[src/rtl/mem_xbar_pkg.sv]
// Shared types and address decode for the memory crossbar.
// MEM_XBAR_DECERR_EN: addresses above the Device window decode to an internal error target.
package mem_xbar_pkg;

    typedef enum logic [1:0] {TGT_DDR, TGT_DEV, TGT_ERR} tgt_e;

    localparam logic [31:0] DECERR_DATA = 32'hDEAD_BEEF;

    // 33-bit window compare so base+size may reach 2^32 without wrapping.
    function automatic tgt_e tgt_of(input logic [31:0] addr,
                                    input logic [31:0] base,
                                    input logic [31:0] size);
        logic [32:0] w_end;
        w_end = {1'b0, base} + {1'b0, size};
        if ({1'b0, addr} >= {1'b0, base} && {1'b0, addr} < w_end) return TGT_DEV;
`ifdef MEM_XBAR_DECERR_EN
        if ({1'b0, addr} >= w_end) return TGT_ERR;
`endif
        return TGT_DDR;
    endfunction

endpackage

[src/rtl/mem_xbar_fifo.sv]
// Small synchronous FIFO; used for the issue-order tag queue and the response buffer.
module mem_xbar_fifo #(
    parameter int WIDTH = 32,
    parameter int DEPTH = 4
) (
    input  logic                     clk,
    input  logic                     reset,
    input  logic                     i_push,
    input  logic [WIDTH-1:0]         i_data,
    input  logic                     i_pop,
    output logic [WIDTH-1:0]         o_data,
    output logic                     o_empty,
    output logic                     o_full,
    output logic [$clog2(DEPTH):0]   o_count
);
    localparam int AW = $clog2(DEPTH);

    logic [WIDTH-1:0] r_mem [DEPTH];
    logic [AW-1:0]    r_wptr, r_rptr;
    logic [AW:0]      r_count;
    logic             w_do_push, w_do_pop;

    assign o_empty   = (r_count == '0);
    assign o_full    = (r_count == (AW+1)'(DEPTH));
    assign o_count   = r_count;
    assign o_data    = r_mem[r_rptr];
    assign w_do_pop  = i_pop && !o_empty;
    // A pop frees the head slot in the same cycle, so push-when-full is fine alongside a pop.
    assign w_do_push = i_push && (!o_full || w_do_pop);

    always_ff @(posedge clk) begin
        if (w_do_push) r_mem[r_wptr] <= i_data;
    end

    always_ff @(posedge clk or posedge reset) begin
        if (reset) begin
            r_wptr  <= '0;
            r_rptr  <= '0;
            r_count <= '0;
        end else begin
            if (w_do_push) r_wptr <= r_wptr + 1'b1;
            if (w_do_pop)  r_rptr <= r_rptr + 1'b1;
            case ({w_do_push, w_do_pop})
                2'b10:   r_count <= r_count + 1'b1;
                2'b01:   r_count <= r_count - 1'b1;
                default: ;
            endcase
        end
    end

endmodule

[src/rtl/mem_xbar.sv]
// Routes one request stream to DDR/Device by address; buffers pulsed slave responses in order.
// MEM_XBAR_DECERR_EN: out-of-window addresses get an internal 0xDEADBEEF response.
module mem_xbar
    import mem_xbar_pkg::*;
#(
    parameter int          DEPTH    = 4,
    parameter logic [31:0] DEV_BASE = 32'h1000_0000,
    parameter logic [31:0] DEV_SIZE = 32'h1000_0000
) (
    input  logic        clk,
    input  logic        reset,
    output logic        in_req_ready,
    input  logic        in_req_valid,
    input  logic [31:0] in_req_bits_addr,
    input  logic [31:0] in_req_bits_data,
    input  logic [1:0]  in_req_bits_len,
    input  logic        in_req_bits_func,
    input  logic [3:0]  in_req_bits_wstrb,
    input  logic        in_resp_ready,
    output logic        in_resp_valid,
    output logic [31:0] in_resp_bits_data,
    input  logic        ddr_req_ready,
    output logic        ddr_req_valid,
    output logic [31:0] ddr_req_bits_addr,
    output logic [31:0] ddr_req_bits_data,
    output logic [1:0]  ddr_req_bits_len,
    output logic        ddr_req_bits_func,
    output logic [3:0]  ddr_req_bits_wstrb,
    output logic        ddr_resp_ready,
    input  logic        ddr_resp_valid,
    input  logic [31:0] ddr_resp_bits_data,
    input  logic        dev_req_ready,
    output logic        dev_req_valid,
    output logic [31:0] dev_req_bits_addr,
    output logic [31:0] dev_req_bits_data,
    output logic [1:0]  dev_req_bits_len,
    output logic        dev_req_bits_func,
    output logic [3:0]  dev_req_bits_wstrb,
    output logic        dev_resp_ready,
    input  logic        dev_resp_valid,
    input  logic [31:0] dev_resp_bits_data
);
    localparam int CW = $clog2(DEPTH) + 1;

    tgt_e          w_tgt, w_resp_src, r_last_tgt;
    logic [CW-1:0] r_outst, w_rbuf_count, w_tag_count;
    logic [CW:0]   w_inflight;
    logic          r_err_pend;
    logic          w_sel_ready, w_credit_ok, w_order_ok, w_grant, w_accept;
    logic          w_resp_ev, w_resp_pop, w_resp_empty, w_resp_full;
    logic          w_tag_empty, w_tag_full;
    logic [1:0]    w_tag_head;
    logic [31:0]   w_resp_data;

    assign w_tgt = tgt_of(in_req_bits_addr, DEV_BASE, DEV_SIZE);

    always_comb begin
        w_sel_ready = 1'b1;
        case (w_tgt)
            TGT_DDR: w_sel_ready = ddr_req_ready;
            TGT_DEV: w_sel_ready = dev_req_ready;
            default: ;
        endcase
    end

    // Buffer occupancy plus requests still at a slave must fit in DEPTH: nothing can be dropped.
    assign w_inflight  = {1'b0, r_outst} + {1'b0, w_rbuf_count};
    assign w_credit_ok = w_inflight < (CW+1)'(DEPTH);
    assign w_order_ok  = (r_outst == '0) || (w_tgt == r_last_tgt);
    assign w_grant     = !reset && w_credit_ok && w_order_ok;
    assign in_req_ready = w_grant && w_sel_ready;
    assign w_accept     = in_req_valid && in_req_ready;

    // Slave valid is gated by grant so a slave never takes a request the core did not hand off.
    assign ddr_req_valid      = in_req_valid && w_grant && (w_tgt == TGT_DDR);
    assign ddr_req_bits_addr  = in_req_bits_addr;
    assign ddr_req_bits_data  = in_req_bits_data;
    assign ddr_req_bits_len   = in_req_bits_len;
    assign ddr_req_bits_func  = in_req_bits_func;
    assign ddr_req_bits_wstrb = in_req_bits_wstrb;
    assign dev_req_valid      = in_req_valid && w_grant && (w_tgt == TGT_DEV);
    assign dev_req_bits_addr  = in_req_bits_addr;
    assign dev_req_bits_data  = in_req_bits_data;
    assign dev_req_bits_len   = in_req_bits_len;
    assign dev_req_bits_func  = in_req_bits_func;
    assign dev_req_bits_wstrb = in_req_bits_wstrb;
    assign ddr_resp_ready     = 1'b1;
    assign dev_resp_ready     = 1'b1;

    always_comb begin
        w_resp_src  = TGT_ERR;
        w_resp_data = DECERR_DATA;
        if (ddr_resp_valid) begin
            w_resp_src  = TGT_DDR;
            w_resp_data = ddr_resp_bits_data;
        end else if (dev_resp_valid) begin
            w_resp_src  = TGT_DEV;
            w_resp_data = dev_resp_bits_data;
        end
    end

    assign w_resp_ev  = ddr_resp_valid || dev_resp_valid || r_err_pend;
    assign w_resp_pop = in_resp_valid && in_resp_ready;

    always_ff @(posedge clk or posedge reset) begin
        if (reset) begin
            r_outst    <= '0;
            r_last_tgt <= TGT_DDR;
            r_err_pend <= 1'b0;
        end else begin
            if (w_accept) r_last_tgt <= w_tgt;
            r_err_pend <= w_accept && (w_tgt == TGT_ERR);
            case ({w_accept, w_resp_ev})
                2'b10:   r_outst <= r_outst + 1'b1;
                2'b01:   r_outst <= r_outst - 1'b1;
                default: ;
            endcase
        end
    end

    mem_xbar_fifo #(.WIDTH(2), .DEPTH(DEPTH)) u_tag_fifo (
        .clk     (clk),
        .reset   (reset),
        .i_push  (w_accept),
        .i_data  (w_tgt),
        .i_pop   (w_resp_ev),
        .o_data  (w_tag_head),
        .o_empty (w_tag_empty),
        .o_full  (w_tag_full),
        .o_count (w_tag_count)
    );

    mem_xbar_fifo #(.WIDTH(32), .DEPTH(DEPTH)) u_resp_fifo (
        .clk     (clk),
        .reset   (reset),
        .i_push  (w_resp_ev),
        .i_data  (w_resp_data),
        .i_pop   (w_resp_pop),
        .o_data  (in_resp_bits_data),
        .o_empty (w_resp_empty),
        .o_full  (w_resp_full),
        .o_count (w_rbuf_count)
    );

    assign in_resp_valid = !w_resp_empty;

`ifndef SYNTHESIS
    always @(posedge clk) begin
        if (!reset) begin
            assert (!(ddr_resp_valid && dev_resp_valid))
                else $error("mem_xbar: DDR and Device responded in the same cycle");
            if (w_resp_ev)
                assert (!w_tag_empty && (w_tag_head == w_resp_src))
                    else $error("mem_xbar: response from unexpected target");
            assert (w_tag_count == r_outst)
                else $error("mem_xbar: tag queue out of step with outstanding count");
            assert (!(w_tag_full && w_accept))
                else $error("mem_xbar: accept with tag queue full");
            assert (!(w_resp_full && w_resp_ev && !w_resp_pop))
                else $error("mem_xbar: response buffer overflow");
        end
    end
`endif

endmodule

[config.mk]
export PLATFORM = asap7
export DESIGN_NAME = mem_xbar
export DESIGN_NICKNAME = d
export VERILOG_FILES = /design/src/rtl/mem_xbar_pkg.sv /design/src/rtl/mem_xbar_fifo.sv /design/src/rtl/mem_xbar.sv
export SDC_FILE = /design/constraint.sdc
export NUM_CORES = 1
export LEC_CHECK = 0
export BUFFER_PORTS_ARGS = -buffer_cell BUFx2_ASAP7_75t_R
export CAP_MARGIN = 20
export CORE_MARGIN = 1.5
export CORE_UTILIZATION = 55
export CORNER = TC
export CTS_CLUSTER_DIAMETER = 25
export DETAILED_ROUTE_END_ITERATION = 10
export MAX_ROUTING_LAYER = M5
export PLACE_DENSITY = 0.86
export REMOVE_ABC_BUFFERS = 1
export SYNTH_ARGS = -nofsm -noshare
export SYNTH_HDL_FRONTEND = slang
export SYNTH_SLANG_ARGS = --single-unit
[constraint.sdc]
# times in ps, capacitances in fF
create_clock -name clk -period 510 [get_ports clk]
set_input_delay 102 -clock clk [delete_from_list [all_inputs] [get_ports clk]]
set_output_delay 102 -clock clk [all_outputs]
set_load 1 [all_outputs]
==> results of run 1 <==
## report_power, final
part | switching [mW] | total (mW) | internal, mW | leakage, nW
combinational | 0.446 | 0.970 | 0.524 | 55.3
sequential | 0.105 | 0.737 | 0.632 | 31.2
clock | 0.123 | 0.314 | 0.190 | 7.25
## cell usage after synthesis
library cell  count
BUFx4f            1
TIEHIx1           1
DFFHQNx1        128
BUFx2           190
OR3x1            10
OA211x2          33
AOI21x1           4
BUFx6f            2
AND5x1            3
OR4x1             1
OAI21x1           2
OA21x2           60
AND2x2           53
OR2x4             1
OR5x1             2
AND4x2            2
OA31x2            2
AO22x1            8
AND5x2            1
DFFASRHQNx1      11
AO31x2            1
XNOR2x2           5
AND4x1            2
BUFx3             7
OR2x2            20
AO221x2           3
AND3x1            5
AO211x2           1
AOI211x1          1
OA22x2           23
INVx1            81
XOR2x2            1
AO21x1          143
NAND2x1          79
NOR2x1           61
## metal layers
metal / wire length (um) / vias to the layer above / part of all wire / global-route usage
M1: - / 2885 / - / -
M2: 1010 / 3932 / 0.33 / 0.230
M3: 908 / 587 / 0.30 / 0.149
M4: 826 / 362 / 0.27 / 0.170
M5: 318 / 0 / 0.10 / 0.0758
M6: 0 / 0 / 0 / -
M7: 0 / - / 0 / -
## registers in the layout (all words and copies together) (netlist names)
register,count
u_resp_fifo.r_wptr,2
u_resp_fifo.r_rptr,2
u_resp_fifo.o_count,3
u_resp_fifo.r_mem,128
r_outst,3
r_last_tgt,1
## layout make-up
cell class / count / area [um^2]
fill: 1031 / 84.0
multi-input combinational: 527 / 51.6
sequential: 139 / 41.5
timing repair buffer: 132 / 10.1
clock buffer: 28 / 4.83
inverter: 81 / 3.54
tap: 104 / 3.03
tie: 13 / 0.569
clock inverter: 4 / 0.292
## final timing paths
| path | startpoint | endpoint | slack [ps] | cells after the start |
|---|---|---|---|---|
| setup / recovery | u_resp_fifo.r_rptr[1] | in_resp_bits_data[30] | 39 | 4 |
| hold / removal | dev_req_ready | r_last_tgt[0] | 43 | 3 |
| setup reg to reg | u_resp_fifo.o_count[1] | u_resp_fifo.r_mem[1][25] | 154 | 6 |
| hold reg to reg | u_resp_fifo.r_mem[3][9] | u_resp_fifo.r_mem[3][9] | 65 | 2 |
| max in group asynchronous | reset | u_resp_fifo.r_rptr[1] | 440 | 3 |
| min in group asynchronous | reset | r_last_tgt[0] | 44 | 3 |
## logic make-up (layout without fill, tap and decap cells)
| kind of cell | count (synthesis) | count (layout) | synth area share |
|---|---|---|---|
| buffers and inverters | 281 | 245 | 0.165 |
| flip-flops | 139 | 139 | 0.372 |
| AO/OA/AOI/OAI | 281 | 281 | 0.261 |
| AND/OR/NAND/NOR | 240 | 240 | 0.193 |
| XOR/XNOR | 6 | 6 | 0.00863 |
| other | 1 | 13 | 0.000392 |
## metrics by stage
step,setup slack [ps],cell area [um^2],instances,hold WS [ps]
after global placement,128,110,996,64.5
after global routing,24.1,115,1028,39.8
after detailed placement,125,110,996,64.7
final,38.8,115,1028,42.6
after floorplan,-178,97.2,760,63.3
after CTS,47.0,115,1028,41.0
## critical path: stages (launching register included)
cell,delay (ps)
DFFASRHQNx1,59
INVx1,73
OA211x2,88
AO21x1,27
BUFx2,22
==> run_results.csv, run 1 <==
group,metric,value,unit
pwr,leakagePower,93.8,nW
global_routing,grt_pass1_vias,7058,
die,die_h,17.2,um
timing,setup_viol,0,
final_layout,diodes,0,
final_layout,final_core_util,0.579,
routing,drt_iter0_drc,171,
clock_network,cts_tree,"done",
timing,tns,0,ps
clock_network,hold_buffers,0,
final_layout,areaGrowthSynthToFinish,3.50,%
global_routing,overflow,0,
routing,first_pass_iters,4,
routing,wire_per_inst,2.98,um
clock_network,clock_path_buffers,2,
clock_network,clk_latency,83,ps
die,start_util,0.559,
timing,clock_skew,5.57,ps
min_path,min_path_type,"input port to flip-flop",
place,portBuffers,119,
final_layout,nNetsFinal,1054,
die,num_io_pins,323,
clock_network,clock-sinks,139,
die,num_rows,52,
clock_network,cts_buffers,17,
timing,finalCriticalPeriod,471,ps
pwr,peakVddDrop,0.00494,V
yosys,ys_seq_area_frac,0.372,
outcome,status,"finished, final reports clean",
setup_path,cp.required,408,ps
routing,viasPerCell,7.55,
clock_network,cts_resized,0,
pwr,power.density,17500,nW/um^2
setup_path,worstPathArrival,369,ps
timing,fmax,2120,MHz
timing,slew_headroom,0.312,
global_routing,grt_max_degree,95,
place,dpl.hpwl,2350,um
timing,final.period_utilization,0.924,
yosys,synth_seq_cells,139,
setup_path,crit_path_end_kind,"primary output",
routing,route.vias.total,7766,
clock_network,htreeDepth,4,
timing,rsz0062_at_grt,"false",
job,maxCapViolCount,0,
final_layout,drive_gt1_frac,0.400,
yosys,netlist.area_leader.share,0.335,
clock_network,post-cts-setup-buffer-count,0,
die,die_area,297,um^2
yosys,post_synth_num_cell_types,35,
global_routing,grt_pass1_wl,4370,um
yosys,netlist_instances,948,
yosys,ys_warn_count,1,
final_layout,layout_commonest_cell,"AO21x1",
routing,ant_nets,0,
global_routing,grtUsageTotal,0.158,
pwr,total_power,2.02,mW
yosys,syn_avg_cell_area,0.118,um^2
setup_path,critPathKind,"flip-flop to primary output",
routing,postRouteWirelength,3060,um
setup_path,worstPathMaxFanout,32,
timing,tightest_slew,220,ps
clock_network,clk_pin_slew_worst_paths,15,ps
final_layout,final_cell_mix,"AO21x1 (143), DFFHQNx1 (128), BUFx2 (123)",
die,die_x,17.2,um
yosys,syn-cell-area,112,um^2
die,core,199,um^2
timing,hold_viol_final,0,
clock_network,clockRootBuffer,"BUFx4",
yosys,synth_area_leaders,"DFFHQNx1 (33%), BUFx2 (12%), AO21x1 (11%)",
yosys,synth_top_area_cell,"DFFHQNx1",
timing,slew_viol_final,0,
setup_path,start_kind,"flip-flop",
routing,drcViolationCount,0,
place,gp_congestion,0.626,
No activity file was read; power rests on OpenSTA's default activity.
==> run 2: changes to the inputs <==
PLACE_DENSITY = 0.93   (was 0.86)
==> run 2 against run 1 <==
Sequential share of layout area decreased by 0.40 points. Critical path depth is the same. Combinational power increased by 0.6%. Register-to-register slack better by 18 ps. Non-clock buffer count did not move.
==> run_results.csv, run 2 (same netlist as run 1, synthesis figures left out) <==
group,metric,value,unit
outcome,status,"finished, final reports clean",
place,placedCellCount,995,
timing,holdWs,40.1,ps
timing,final.period_utilization,0.991,
setup_path,start_kind,"flip-flop",
final_layout,final_cell_area,117,um^2
clock_network,htreeDepth,4,
job,maxCapViolCount,0,
setup_path,crit_path_max_incr_delay,76,ps
timing,rsz0062_at_grt,"false",
clock_network,cts_tree,"done",
setup_path,crit_cells,4,
setup_path,ff2ff_path_depth,6,
routing,first_pass_iters,5,
die,num_io_pins,323,
global_routing,grtUsageTotal,0.163,
setup_path,worstPathMaxFanout,122,
final_layout,layout_commonest_cell,"AO21x1",
final_layout,diodes,0,
setup_path,cp_top_family,"compound AO/OA/AOI/OAI gates",
setup_path,path_cells,"BUFx24 -> OA211x2 -> AO21x1 -> BUFx2",
die,core,199,um^2
routing,wl_m3,939,um
clock_network,hold_buffers,0,
setup_path,critPathBufInv,2,
routing,wire_per_inst,3.06,um
die,die_x,17.2,um
final_layout,layoutNonFillerInstCount,1027,
routing,ant_nets,0,
timing,slew_headroom,0.168,
clock_network,clock-sinks,139,
place,place_area,110,um^2
pwr,peakVddDrop,0.00639,V
setup_path,critPathKind,"flip-flop to primary output",
routing,viasPerCell,7.46,
routing,m4_wirelength,912,um
die,die_area,297,um^2
min_path,hold_depth,3,
timing,tightest_slew,266,ps
final_layout,largest_reg_flops,128,
final_layout,areaGrowthSynthToFinish,4.67,%
die,num_rows,52,
setup_path,crit_path_end_kind,"primary output",
clock_network,post-cts-setup-buffer-count,0,
die,start_util,0.559,
final_layout,nNetsFinal,1054,
routing,drcViolationCount,0,
timing,finalCriticalPeriod,505,ps
routing,drt_iter0_drc,148,
final_layout,fillers,952,
setup_path,worstPathArrival,403,ps
clock_network,clk_latency,85,ps
place,gp_congestion,0.627,
clock_network,cts_resized,0,
final_layout,drive_gt1_frac,0.400,
pwr,total_power,2.09,mW
clock_network,clk_pin_slew_worst_paths,15,ps
routing,m2Wirelength,946,um
timing,hold_viol_final,0,
setup_path,cp.required,408,ps
min_path,min_path_type,"input port to flip-flop",
final_layout,final_cell_mix,"AO21x1 (143), DFFHQNx1 (128), BUFx2 (120)",
timing,slew_viol_final,0,
final_layout,regMostFlops,"u_resp_fifo.r_mem",
setup_path,crit_slowest_cell,"DFFASRHQNx1",
clock_network,clock_path_buffers,2,
clock_network,clockRootBuffer,"BUFx4",
global_routing,overflow,0,
die,die_h,17.2,um
timing,clock_skew,6.40,ps
place,portBuffers,119,
pwr,leakagePower,96.1,nW
place,dpl.hpwl,2380,um
global_routing,grt_pass1_wl,4510,um
routing,route.vias.total,7662,
routing,postRouteWirelength,3150,um
global_routing,grt_pass1_vias,7138,
pwr,power.density,17900,nW/um^2
clock_network,cts_buffers,17,
global_routing,grt_max_degree,123,
timing,fmax,1980,MHz
timing,setup_viol,0,
==> run 2: cell types whose count changed in the layout (fill, tap and decap cells not counted), sizes merged <==
cell	delta
BUF	-1
==> run 2: final timing paths <==
path                                              start                        to  slack (ps)
min in group asynchronous                         reset    u_resp_fifo.o_count[0]          42
worst max register to register   u_resp_fifo.o_count[1]  u_resp_fifo.r_mem[3][11]         172
max in group asynchronous                         reset     u_resp_fifo.r_rptr[0]         443
worst min-delay path                      dev_req_ready             r_last_tgt[0]          40
worst max-delay path              u_resp_fifo.r_rptr[0]     in_resp_bits_data[30]           5
worst min register to register  u_resp_fifo.r_mem[3][0]   u_resp_fifo.r_mem[3][0]          65
==> run 2: cell type report <==
class | count | area (um^2) | area share
Sequential cell | 139 | 41.5 | 0.355
Inverter | 81 | 3.54 | 0.0303
Tap cell | 104 | 3.03 | 0.0260
Tie cell | 13 | 0.569 | 0.00487
Clock inverter | 4 | 0.350 | 0.00300
Multi-Input combinational cell | 527 | 51.6 | 0.442
Timing Repair Buffer | 132 | 10.3 | 0.0880
Clock buffer | 27 | 5.89 | 0.0505
==> run 2: through the flow <==
step                      TNS [ps]  utilization  worst slack (ps)
after CTS                        0        0.585              42.6
after global routing             0        0.585              29.4
after floorplan              -5850            -              -178
after global placement           0        0.554               132
after detailed placement         0        0.554               130
final                            0        0.585              4.72
==> run 2: report_power, final <==
| part | total (mW) | switching (mW) | internal [mW] |
|---|---|---|---|
| registers | 0.738 | 0.106 | 0.632 |
| logic | 0.976 | 0.445 | 0.531 |
| clock network | 0.376 | 0.130 | 0.246 |
==> run 2: metal layers <==
layer | up-vias | share of wire | GRT usage
M1 | 2884 | - | -
M2 | 3857 | 0.30 | 0.225
M3 | 567 | 0.30 | 0.154
M4 | 354 | 0.29 | 0.186
M5 | 0 | 0.11 | 0.0829
M6 | 0 | 0 | -
M7 | - | 0 | -
==> run 2: worst min-delay path: stages <==
cell and delay [ps]:
BUFx2 17, AOI21x1 11, AOI21x1 8
==> run 3: changes to the inputs <==
CORE_UTILIZATION = 30   (was 55)
PLACE_DENSITY = 0.6   (was 0.93)
==> run 3 against run 2 <==
Via count up 2.0%. Critical endpoint is now in_resp_bits_data[23]. Setup slack better by 39 ps. Die area up 67%. Clock power down 4%.
==> run_results.csv, run 3 (same netlist as run 1, synthesis figures left out) <==
group,metric,value,unit
setup_path,worstPathArrival,365,ps
timing,tightest_slew,221,ps
timing,slew_headroom,0.310,
die,num_rows,70,
setup_path,crit_cells,4,
setup_path,cp_top_family,"compound AO/OA/AOI/OAI gates",
timing,slew_viol_final,0,
timing,hold_viol_final,0,
final_layout,diodes,0,
global_routing,overflow,0,
final_layout,final_cell_area,117,um^2
place,place_ws,124,ps
timing,rsz0062_at_grt,"false",
setup_path,cp.required,408,ps
setup_path,worstPathMaxFanout,32,
setup_path,crit_path_max_incr_delay,86,ps
global_routing,grt_pass1_vias,7043,
pwr,power.share.switching,0.333,
place,portBuffers,119,
final_layout,drive_gt1_frac,0.400,
clock_network,post-cts-setup-buffer-count,0,
die,die_area,496,um^2
clock_network,clockRootBuffer,"BUFx4",
clock_network,clk_pin_slew_worst_paths,15,ps
min_path,hold_depth,3,
setup_path,path_cells,"INVx1 -> OA211x2 -> AO21x1 -> BUFx2",
routing,ant_nets,0,
final_layout,final_cell_mix,"AO21x1 (143), DFFHQNx1 (128), BUFx2 (121)",
global_routing,grtUsageTotal,0.106,
die,start_util,0.307,
clock_network,clock_path_buffers,2,
timing,final.period_utilization,0.915,
final_layout,areaGrowthSynthToFinish,5.14,%
final_layout,final_core_util,0.323,
clock_network,clock-sinks,139,
timing,clock_skew,4.78,ps
global_routing,grt_pass1_wl,4810,um
clock_network,cts_resized,0,
pwr,p_int,1.38,mW
pwr,leakagePower,95.1,nW
place,gp_congestion,0.558,
setup_path,crit_slowest_cell,"OA211x2",
final_layout,layout_commonest_cell,"AO21x1",
outcome,status,"finished, final reports clean",
die,die_h,22.3,um
routing,wire_per_inst,3.24,um
routing,postRouteWirelength,3450,um
timing,fmax,2140,MHz
setup_path,crit_path_end_kind,"primary output",
setup_path,ff2ff_path_depth,5,
timing,setup_viol,0,
clock_network,hold_buffers,0,
routing,route.vias.total,7818,
final_layout,regMostFlops,"u_resp_fifo.r_mem",
job,maxCapViolCount,0,
setup_path,critPathKind,"flip-flop to primary output",
final_layout,nNetsFinal,1055,
timing,finalWorstSetupSlack,43.3,ps
setup_path,start_kind,"flip-flop",
clock_network,cts_tree,"done",
timing,finalCriticalPeriod,467,ps
pwr,clkPwrFrac,0.174,
setup_path,critPathBufInv,2,
pwr,switchingPower,691,uW
clock_network,clk_latency,83,ps
final_layout,largest_reg_flops,128,
die,num_io_pins,323,
place,dpl.hpwl,2450,um
routing,drcViolationCount,0,
pwr,peakVddDrop,0.00451,V
place,place_area,111,um^2
pwr,seqPwrFrac,0.354,
global_routing,grt_max_degree,67,
die,core,363,um^2
min_path,min_path_type,"input port to flip-flop",
routing,drt_iter0_drc,144,
pwr,power.density,17700,nW/um^2
clock_network,cts_buffers,17,
clock_network,htreeDepth,4,
die,die_x,22.3,um
routing,viasPerCell,7.35,
pwr,comb_power_share,0.472,
routing,first_pass_iters,3,
-- run 3: layer usage --
layer  routed length (um)  up-vias  global-route usage
M7                      0        -                   -
M6                      0        0                   -
M5                    271        0              0.0399
M4                    768      363               0.103
M3                   1000      526              0.0976
M2                   1400     4043               0.178
M1                      -     2886                   -
-- run 3: metrics by stage --
step	hold WS (ps)	TNS, ps	std cells	total power [mW]
5_1_grt	37.4	0	1064	2.16
3_5_place_dp	64.7	0	1033	1.73
4_1_cts	38.0	0	1064	2.09
2_1_floorplan	63.3	-5850	760	1.55
6_report	41.8	0	1064	2.07
3_3_place_gp	64.6	0	1033	1.73
-- run 3: worst register-to-register path, stage delays in order (launching register included) --
cell and delay, ps:
DFFASRHQNx1 87, NAND2x1 29, OAI21x1 28, OR3x1 81, BUFx3 61, AO21x1 30
-- run 3: area by class of cell --
class / count / area, um^2
clock buffer: 26 / 5.47
clock inverter: 5 / 0.452
fill: 1683 / 246
inverter: 81 / 3.54
multi-input combinational: 527 / 51.6
sequential: 139 / 41.5
tap: 140 / 4.08
tie: 13 / 0.569
timing repair buffer: 133 / 10.1
-- run 3: final timing paths --
check / start / end / slack [ps]
worst max-delay path: u_resp_fifo.r_rptr[1] / in_resp_bits_data[23] / 43
worst min-delay path: dev_req_ready / r_last_tgt[0] / 42
worst max register to register: u_resp_fifo.o_count[1] / u_resp_fifo.r_mem[0][28] / 180
worst min register to register: u_resp_fifo.r_mem[3][26] / u_resp_fifo.r_mem[3][26] / 65
max in group asynchronous: reset / u_resp_fifo.r_wptr[1] / 440
min in group asynchronous: reset / r_last_tgt[0] / 46
-- run 3: power groups by stage --
stage	Sequential, mW	Combinational, mW	Clock (mW)
finish	0.734	0.978	0.361
global placement	0.745	0.981	0
detailed placement	0.746	0.984	0
global route	0.744	1.04	0.377
CTS	0.735	0.989	0.367
floorplan	0.792	0.754	0
